[config.mk]
export PLATFORM = ihp-sg13g2
export DESIGN_NAME = freq_div
export DESIGN_NICKNAME = d
export VERILOG_FILES = /design/src/rtl/freq_div.sv
export SDC_FILE = /design/constraint.sdc
export NUM_CORES = 1
export LEC_CHECK = 0
export BUFFER_PORTS_ARGS = -buffer_cell sg13g2_buf_2
export CAP_MARGIN = 20
export CORE_AREA = 30 30 93 96
export CTS_CLUSTER_SIZE = 5
export DETAILED_ROUTE_END_ITERATION = 10
export DIE_AREA = 0 0 123 126
export GPL_TIMING_DRIVEN = 0
export PLACE_DENSITY_LB_ADDON = 0.2
export SETUP_SLACK_MARGIN = 0.4
export SLEW_MARGIN = 20
export SYNTH_ARGS = -nofsm -noshare
export SYNTH_HDL_FRONTEND = slang
export SYNTH_SLANG_ARGS = --single-unit
[constraint.sdc]
create_clock -name clk_ref -period 1.45 [get_ports clk_ref]
set_input_delay 0.2175 -clock clk_ref [delete_from_list [all_inputs] [get_ports clk_ref]]
set_output_delay 0.2175 -clock clk_ref [all_outputs]
set_load 0.01 [all_outputs]
[src/rtl/freq_div.sv]
// Programmable integer clock divider.
// With the divider enabled and a latched ratio N >= 2, clk_out runs at clk_ref/N
// with a low phase of ceil(N/2) cycles followed by a high phase of floor(N/2)
// cycles. A new ratio is taken only at the high-to-low boundary, so changing
// div_ratio while dividing never produces a runt pulse. With the divider
// disabled, or a latched ratio of 0 or 1, clk_out is clk_ref passed straight
// through.
// The reset input is active-high and synchronous despite its name.
module freq_div #(
   parameter int WIDTH = 3
) (
   input  logic             clk_ref,
   input  logic             rst_n,
   input  logic             clk_en,
   input  logic [WIDTH-1:0] div_ratio,
   output logic             clk_out
);

   localparam logic [WIDTH:0]   EXT_ONE = {{WIDTH{1'b0}}, 1'b1};
   localparam logic [WIDTH-1:0] CNT_ONE = {{(WIDTH-1){1'b0}}, 1'b1};

   // Registered state
   logic [WIDTH-1:0] cnt;
   logic             div_clk;
   logic [WIDTH-1:0] ratio_q;

   // Next-state values
   logic [WIDTH-1:0] cnt_next;
   logic             div_clk_next;
   logic [WIDTH-1:0] ratio_next;

   // Phase lengths are computed one bit wider than the ratio so that
   // ceil(N/2) cannot wrap for the largest ratio.
   logic [WIDTH:0] ratio_ext;
   logic [WIDTH:0] cnt_ext;
   logic [WIDTH:0] low_last;
   logic [WIDTH:0] high_last;
   logic           ratio_small;
   logic           bypass;

   assign ratio_ext   = {1'b0, ratio_q};
   assign cnt_ext     = {1'b0, cnt};
   // Last count of the low phase: ceil(N/2) - 1
   assign low_last    = ((ratio_ext + EXT_ONE) >> 1) - EXT_ONE;
   // Last count of the high phase: floor(N/2) - 1
   assign high_last   = (ratio_ext >> 1) - EXT_ONE;
   // Ratios 0 and 1 have every bit above bit 0 clear
   assign ratio_small = (ratio_q[WIDTH-1:1] == '0);
   assign bypass      = ~clk_en | ratio_small;

   // The mux is combinational on purpose: dropping clk_en hands the output
   // back to clk_ref at once, and the possible glitch at that moment is accepted.
   assign clk_out = bypass ? clk_ref : div_clk;

   // State register; reset has priority over everything else
   always_ff @(posedge clk_ref) begin
      if (rst_n) begin
         cnt     <= '0;
         div_clk <= 1'b0;
         ratio_q <= div_ratio;
      end else begin
         cnt     <= cnt_next;
         div_clk <= div_clk_next;
         ratio_q <= ratio_next;
      end
   end

   // Next-state: clear while bypassed, otherwise walk the low/high phases
   always_comb begin
      cnt_next     = cnt + CNT_ONE;
      div_clk_next = div_clk;
      ratio_next   = ratio_q;
      if (bypass) begin
         // Keep tracking the requested ratio so division can start as soon
         // as it is enabled with a ratio of 2 or more.
         cnt_next     = '0;
         div_clk_next = 1'b0;
         ratio_next   = div_ratio;
      end else if (!div_clk && (cnt_ext == low_last)) begin
         cnt_next     = '0;
         div_clk_next = 1'b1;
      end else if (div_clk && (cnt_ext == high_last)) begin
         // End of period: the only point where a new ratio is adopted
         cnt_next     = '0;
         div_clk_next = 1'b0;
         ratio_next   = div_ratio;
      end
   end

endmodule

==> results of run 1 <==
## cells in the mapped netlist (all sizes together)
| library cell | n |
|---|---|
| a21o | 1 |
| a21oi | 1 |
| a221oi | 1 |
| and2 | 1 |
| buf | 1 |
| dfrbpq | 7 |
| inv | 3 |
| mux2 | 4 |
| nand2 | 3 |
| nand2b | 1 |
| nand3 | 2 |
| nand4 | 3 |
| nor2 | 2 |
| nor2b | 2 |
| nor3 | 3 |
| o21ai | 3 |
| tiehi | 1 |
| xnor2 | 2 |
| xor2 | 2 |
## what timing repair did
item,4_1_cts,5_1_grt
pin swaps,1,2
setup endpoints to repair,4,4
gates resized for setup,2,2
setup buffers,1,0
## layer usage
metal | GRT usage | vias to the layer above
Metal3 | 0.0225 | 7
Metal5 | 0 | -
Metal1 | - | 187
Metal4 | 0 | 0
Metal2 | 0.0359 | 141
## placed cells by master (no fill, tap or decap)
master	synthesis	routed
nand3_1	2	2
dfrbpq_1	7	5
nand2b_1	1	1
nand4_1	3	3
a21o_1	1	1
buf_8	0	2
o21ai_1	3	3
nor3_1	3	3
a221oi_1	1	1
nor2b_1	2	2
nand2_1	3	3
xnor2_1	2	2
xor2_1	2	2
a21oi_1	1	1
buf_1	0	1
tiehi	1	7
mux2_1	4	4
buf_4	1	1
buf_2	0	10
nor2_1	2	2
dfrbpq_2	0	2
and2_1	1	1
inv_1	3	4
## sequential cells by signal, summed over array words and instances (netlist names)
signal   flops
cnt          3
div_clk      1
ratio_q      3
## critical path: cells and delay by family
kind	cells	cell delay, ns
buffers and inverters	3	0.21
muxes	1	0.10
## per-stage QoR
step	setup slack [ns]	utilization
floorplan	0.388	-
global placement	0.332	0.205
detailed placement	0.332	0.205
CTS	0.183	0.229
global route	0.171	0.230
finish	0.191	0.230
## where the power goes
group	total, uW	switching, uW	internal, uW
Sequential	284	9.83	274
Clock	252	77.1	175
Combinational	51.8	25.6	26.2
Total	588	113	475
## cells by family after synthesis
| group | count (synthesis) |
|---|---|
| muxes | 4 |
| AOI/OAI and AO/OA | 6 |
| and+or+nand+nor | 17 |
| buffers and inverters | 4 |
| other | 1 |
| xor gates and xnor gates | 4 |
| DFF | 7 |
## how the worst max path moves through the flow
stage / to / cells past startpoint / slack (ns) / start
finish: clk_out / 4 / 0.19 / clk_ref
global route: clk_out / 4 / 0.17 / clk_ref
CTS: clk_out / 4 / 0.18 / clk_ref
detailed placement: clk_out / 2 / 0.33 / clk_ref
global placement: clk_out / 2 / 0.33 / clk_ref
floorplan: clk_out / 1 / 0.39 / clk_ref
## cell type report
class                           count  area share
Multi-Input combinational cell     31       0.373
Buffer                              1      0.0157
Clock buffer                        7       0.100
Inverter                            3      0.0177
Timing Repair Buffer                6      0.0570
Sequential cell                     7       0.375
Tie cell                            7      0.0550
Clock inverter                      1     0.00589
==> impl_metrics.json, run 1 <==
{
  "multiInputGateArea_sq_um": 345,
  "dr_total_vias": 335,
  "drv_fanout": 0,
  "setup_viol": 0,
  "drtPass1Iterations": 4,
  "cp_slowest_cell": "mux2_1",
  "antenna_cells": 0,
  "post-route-drc-count": 0,
  "cts_tree": "done",
  "hold_violations": 0,
  "fin_cells": 63,
  "holdBufCountCts": 0,
  "cp.required_ns": 1.23,
  "grt_pass1_wl_mm": 2.11,
  "wl_metal3_um": 620,
  "die_h_um": 126,
  "r2r_slack_ns": 0.46,
  "whs_path_depth": 2,
  "initialDrtViolationCount": 19,
  "synthToLayoutAreaGrowth_pct": 27.3,
  "hp-class": "primary input to flop",
  "nFillCells": 292,
  "synth_top_area_share": 0.473,
  "yosys_warnings": 1,
  "synth-simple-area-share": 0.208,
  "worstReg2RegStart": "div_clk",
  "io_buffers": 6,
  "io_pins": 7,
  "grt_max_degree": 8,
  "taps": 0,
  "start_util": 0.181,
  "synth-xor-area-share": 0.0800,
  "synth_seq_area_share": 0.473,
  "synth.mux.area_fraction": 0.100,
  "topRoutingLayerUsed": "Metal4",
  "cpPeakStageDelay_ns": 0.10,
  "min-delay-start": "div_ratio[2]",
  "viasPerCell": 5.32,
  "hpwl_um": 997,
  "num_rows": 17,
  "grt_antenna_before_repair": 0,
  "ir_drop_mv": 2.54,
  "fp.dieW_um": 123,
  "grt_pass1_vias": 354,
  "fin_skew_ns": 0.00376,
  "syn_inst": 43,
  "start_kind": "clock port",
  "ff2ff_path_depth": 5,
  "cp_max_fo": 2,
  "register_area_sq_um": 347,
  "setup_tns_ns": 0,
  "finalNetCount": 70,
  "cp-end-kind": "output port",
  "leakage_uw": 0.195,
  "path_common_cell": "buf_8",
  "design_area_sq_um": 924,
  "metal2_length_um": 695,
  "drive_gt1_frac": 0.238,
  "placed_cell_area_sq_um": 824,
  "whs_ns": 0.193,
  "p_total_uw": 588,
  "dieArea_sq_mm": 0.0155,
  "slew_headroom": 0.899,
  "grt.overflow.total": 0,
  "clk_pin_slew_ns": 0.05,
  "wl_metal4_um": 33,
  "dp_cells": 55,
  "gp_congestion": 0.484,
  "drv_slew": 0,
  "reg2reg_to": "ratio_q[1]",
  "avgSynthCellArea_sq_um": 16.9,
  "ys_ff_latch": 7,
  "power_density_mw_per_mm2": 637,
  "synth_top_area_cell": "dfrbpq_1",
  "worstMarginPinSlew_ns": 0.254,
  "yosys-top-cells-area": "dfrbpq_1 47%, mux2_1 10%, nand4_1 4.5%",
  "syn-cell-area_sq_um": 726,
  "insertion_delay_ns": 0.21,
  "grt_usage": 0.0142,
  "status": "finished clean",
  "crit_chain": "buf_8, buf_8, mux2_1, buf_2",
  "drtAntennaViolNets": 0,
  "rsz0062_at_grt": "true",
  "drv_cap": 0,
  "synth_compound_area_frac": 0.0875,
  "post_drt_wl_per_cell_um": 21.4,
  "critical_path_arrival_ns": 1.04,
  "synth_comb_area_leader": "simple AND/OR/NAND/NOR gates",
  "yosysUniqueCellTypes": 19,
  "critical_path_class": "clock port to output port",
  "wirelength_mm": 1.35,
  "core_sq_mm": 0.00401,
  "hold-path-endpoint": "ratio_q[2]"
}
(Power assumes the default switching activity.)
==> run 2: changes to the inputs <==
Settings changed: CORE_AREA 30 30 93 96 to 18 18 81 84, DIE_AREA 0 0 123 126 to 0 0 99 102, HOLD_SLACK_MARGIN set to 0.1, PLACE_DENSITY_LB_ADDON 0.2 to 0.3.
==> run 2 against run 1 <==
Effect of this change:
- count of clock-buffer cells in the layout unchanged
- critical path depth unchanged
- critical endpoint unchanged
- via count increased by 4.8%
- worst hold slack got worse by 0.0012 ns
- clock power increased by 20%
- global-route usage increased by 0.75 points
- routed wire length decreased by 8.2%
- first-iteration DRC count increased by 120%
- register-to-register slack about the same
- die area decreased by 35%
- worst setup slack improved by 0.0048 ns
- combinational power increased by 3%
==> impl_metrics.json, run 2 (synthesis results as in run 1) <==
{
  "num_rows": 17,
  "nFillCells": 291,
  "cp.required_ns": 1.23,
  "ir_drop_mv": 2.03,
  "start_util": 0.181,
  "setup_tns_ns": 0,
  "synthToLayoutAreaGrowth_pct": 33.7,
  "layout_commonest_cell": "buf_2",
  "hold_violations": 0,
  "drv_cap": 0,
  "post-route-drc-count": 0,
  "final_util": 0.242,
  "hpwl_um": 894,
  "slew_headroom": 0.901,
  "drv_fanout": 0,
  "start_kind": "clock port",
  "cts_tree": "done",
  "dr_total_vias": 351,
  "fin_skew_ns": 0.00293,
  "post_drt_wl_per_cell_um": 19.1,
  "cp_max_fo": 2,
  "drv_slew": 0,
  "core_sq_mm": 0.00401,
  "dp_cells": 55,
  "worstMarginPinSlew_ns": 0.247,
  "viasPerCell": 5.40,
  "gp_congestion": 0.454,
  "setup_viol": 0,
  "final_cell_mix": "10 x buf_2, 7 x tiehi, 4 x mux2_1, 4 x inv_1, 4 x dfrbpq_2",
  "fp.dieW_um": 99,
  "power_density_mw_per_mm2": 662,
  "status": "finished clean",
  "grt.overflow.total": 0,
  "grt_max_degree": 8,
  "reg_top3": "cnt x3, ratio_q x3, div_clk x1",
  "insertion_delay_ns": 0.21,
  "io_buffers": 6,
  "clk_pin_slew_ns": 0.05,
  "drive_gt1_frac": 0.292,
  "dp_slack_ns": 0.332,
  "holdBufCountCts": 0,
  "grt_usage": 0.0217,
  "dieArea_sq_mm": 0.0101,
  "grt_pass1_wl_mm": 2.15,
  "io_pins": 7,
  "drtAntennaViolNets": 0,
  "critical_path_class": "clock port to output port",
  "drtPass1Iterations": 4,
  "critical_path_arrival_ns": 1.04,
  "grt_antenna_before_repair": 0,
  "grt_pass1_vias": 383,
  "rsz0062_at_grt": "true",
  "initialDrtViolationCount": 41,
  "taps": 0,
  "antenna_cells": 0,
  "cp-end-kind": "output port",
  "leakage_uw": 0.193,
  "finalNetCount": 72,
  "die_h_um": 102,
  "worst_slack_ns": 0.196,
  "hp-class": "primary input to flop",
  "fin_cells": 65,
  "wirelength_mm": 1.24
}
[run 2: per-stage QoR]
stage          area (sq um)  power (uW)  hold WS, ns
6_report                971         642        0.192
5_1_grt                 971         676        0.168
4_1_cts                 942         641        0.187
3_5_place_dp            824         363        0.321
3_3_place_gp            824         363        0.315
2_1_floorplan           769         338        0.287
[run 2: final timing paths]
kind | startpoint | endpoint | slack, ns | cells past startpoint
worst max-delay path | clk_ref | clk_out | 0.20 | 4
worst min-delay path | div_ratio[2] | ratio_q[2] | 0.19 | 2
worst min register to register | div_clk | div_clk | 0.32 | 2
worst max register to register | cnt[1] | cnt[1] | 0.47 | 5
[run 2: routing by layer]
layer | up-vias | track usage | routed length, um
Metal1 | 191 | - | -
Metal2 | 160 | 0.0456 | 558
Metal3 | 0 | 0.0412 | 680
Metal4 | 0 | 0 | 0
Metal5 | - | 0 | 0
[run 2: repair_timing]
item	CTS	global route
gates resized for setup	3	6
setup buffers	1	2
endpoints found under the setup margin	4	5
pin swaps	1	3
[run 2: area by class of cell]
type / count / area (sq um) / share of cell area
flip-flops and latches: 7 / 350 / 0.361
repair buffers: 8 / 67.1 / 0.0692
tie cells: 7 / 50.8 / 0.0523
inverters: 3 / 16.3 / 0.0168
plain buffers: 1 / 14.5 / 0.0150
multi-input cells: 31 / 352 / 0.363
clock inverters: 1 / 5.44 / 0.00561
clock buffers: 7 / 114 / 0.118
[run 2: worst max-delay path, cell delays in order]
cell	delay [ns]
buf_16	0.06
buf_8	0.06
mux2_1	0.10
buf_2	0.09
[run 2: report_power, final]
part           switching [uW]  internal, uW
clock network            78.0           224
registers                10.7           275
logic                    25.6          27.8
total                     114           528
==> run 3: changes to the inputs <==
Settings changed: SETUP_SLACK_MARGIN 0.4 to not set.
==> run 3 against run 2 <==
Effect of this change:
- clock power down 43%
- routed wire length down 2.6%
- clock skew about the same
- worst hold slack worse by 0.0017 ns
- worst setup slack worse by 0.0091 ns
- first-iteration DRC count down 12%
- global-route usage about the same
- flip-flop and latch count unchanged
- largest cell class unchanged
- largest power group is now registers
==> impl_metrics.json, run 3 (synthesis results as in run 1) <==
{
  "grt.overflow.total": 0,
  "ctsResizeCount": 0,
  "hpwl_um": 894,
  "initialDrtViolationCount": 36,
  "insertion_delay_ns": 0.21,
  "slew_headroom": 0.904,
  "hp-class": "primary input to flop",
  "drtAntennaViolNets": 0,
  "leakage_uw": 0.196,
  "fin_cells": 62,
  "synthToLayoutAreaGrowth_pct": 21.8,
  "dp_cells": 55,
  "die_h_um": 102,
  "io_buffers": 6,
  "hold_violations": 0,
  "critical_path_arrival_ns": 1.05,
  "reg_top3": "cnt x3, ratio_q x3, div_clk x1",
  "post-route-drc-count": 0,
  "cp_slowest_cell": "mux2_1",
  "antenna_cells": 0,
  "finalNetCount": 69,
  "cp_max_fo": 2,
  "clk_pin_slew_ns": 0.05,
  "cp-end-kind": "output port",
  "design_area_sq_um": 884,
  "metal3_usage": 0.0409,
  "grt_usage": 0.0213,
  "dr_total_vias": 338,
  "cts_tree": "done",
  "drive_gt1_frac": 0.210,
  "ff2ff_path_depth": 5,
  "critical_path_class": "clock port to output port",
  "post_drt_wl_per_cell_um": 19.5,
  "worstMarginPinSlew_ns": 0.241,
  "drv_slew": 0,
  "path_common_cell": "buf_2",
  "grtUsagemetal4": 0,
  "grt_max_degree": 8,
  "core_sq_mm": 0.00401,
  "gp_congestion": 0.454,
  "taps": 0,
  "whs_path_depth": 2,
  "layout_commonest_cell": "buf_2",
  "cp.required_ns": 1.23,
  "power_density_mw_per_mm2": 574,
  "grt_antenna_before_repair": 0,
  "fin_skew_ns": 0.00251,
  "wirelength_mm": 1.21,
  "fp.dieW_um": 99,
  "holdBufCountCts": 0,
  "whs_ns": 0.190,
  "viasPerCell": 5.45,
  "top_usage_layer": "Metal2",
  "multiInputGateArea_sq_um": 345,
  "setup_tns_ns": 0,
  "drv_fanout": 0,
  "status": "finished clean",
  "num_rows": 17,
  "nFillCells": 293,
  "cts_setup_buffers": 0,
  "dieArea_sq_mm": 0.0101,
  "setup_viol": 0,
  "grt_pass1_wl_mm": 2.12,
  "grt_pass1_vias": 381,
  "register_area_sq_um": 343,
  "use_metal2": 0.0442,
  "cpPeakStageDelay_ns": 0.11,
  "rsz0062_at_grt": "false",
  "final_cell_mix": "12 x buf_2, 7 x dfrbpq_1, 7 x tiehi",
  "io_pins": 7,
  "start_util": 0.181,
  "drtPass1Iterations": 4,
  "ir_drop_mv": 1.85,
  "start_kind": "clock port",
  "crit_chain": "buf_2, buf_2, mux2_1, buf_2",
  "placed_cell_area_sq_um": 824,
  "drv_cap": 0
}
run 3: cell count changes in the layout (fill, tap and decap cells not counted), sizes merged:
cell	delta
buf	-3
run 3: worst paths after layout:
check | startpoint | end | slack, ns
min reg2reg | div_clk | div_clk | 0.33
max | clk_ref | clk_out | 0.19
max reg2reg | cnt[1] | ratio_q[1] | 0.39
min | div_ratio[2] | ratio_q[2] | 0.19
run 3: power breakdown:
| part | total (uW) | internal, uW | switching [uW] |
|---|---|---|---|
| logic | 49.6 | 25.3 | 24.3 |
| clock network | 174 | 101 | 72.9 |
| registers | 284 | 273 | 10.6 |
run 3: worst max-delay path, delay by kind of cell:
family,cells,cell delay (ns)
buffers and inverters,3,0.22
multiplexers,1,0.11
run 3: per-stage QoR:
stage               utilization  setup slack (ns)  total power, uW
floorplan                     -             0.388              338
global placement          0.205             0.332              363
detailed placement        0.205             0.332              363
CTS                       0.220             0.183              510
global route              0.220             0.165              540
finish                    0.220             0.187              508
run 3: metal layers:
layer,routed length [um],part of all wire,up-vias
Metal1,-,-,184
Metal5,0,0,-
Metal4,2,0.0017,0
Metal3,662,0.55,2
Metal2,542,0.45,152
run 3: final cells by class:
type / count / area share
clock buffers: 7 / 0.0719
inverters: 3 / 0.0185
repair buffers: 5 / 0.0513
plain buffers: 1 / 0.0164
clock inverters: 1 / 0.00616
flip-flops and latches: 7 / 0.388
tie cells: 7 / 0.0575
multi-input cells: 31 / 0.390
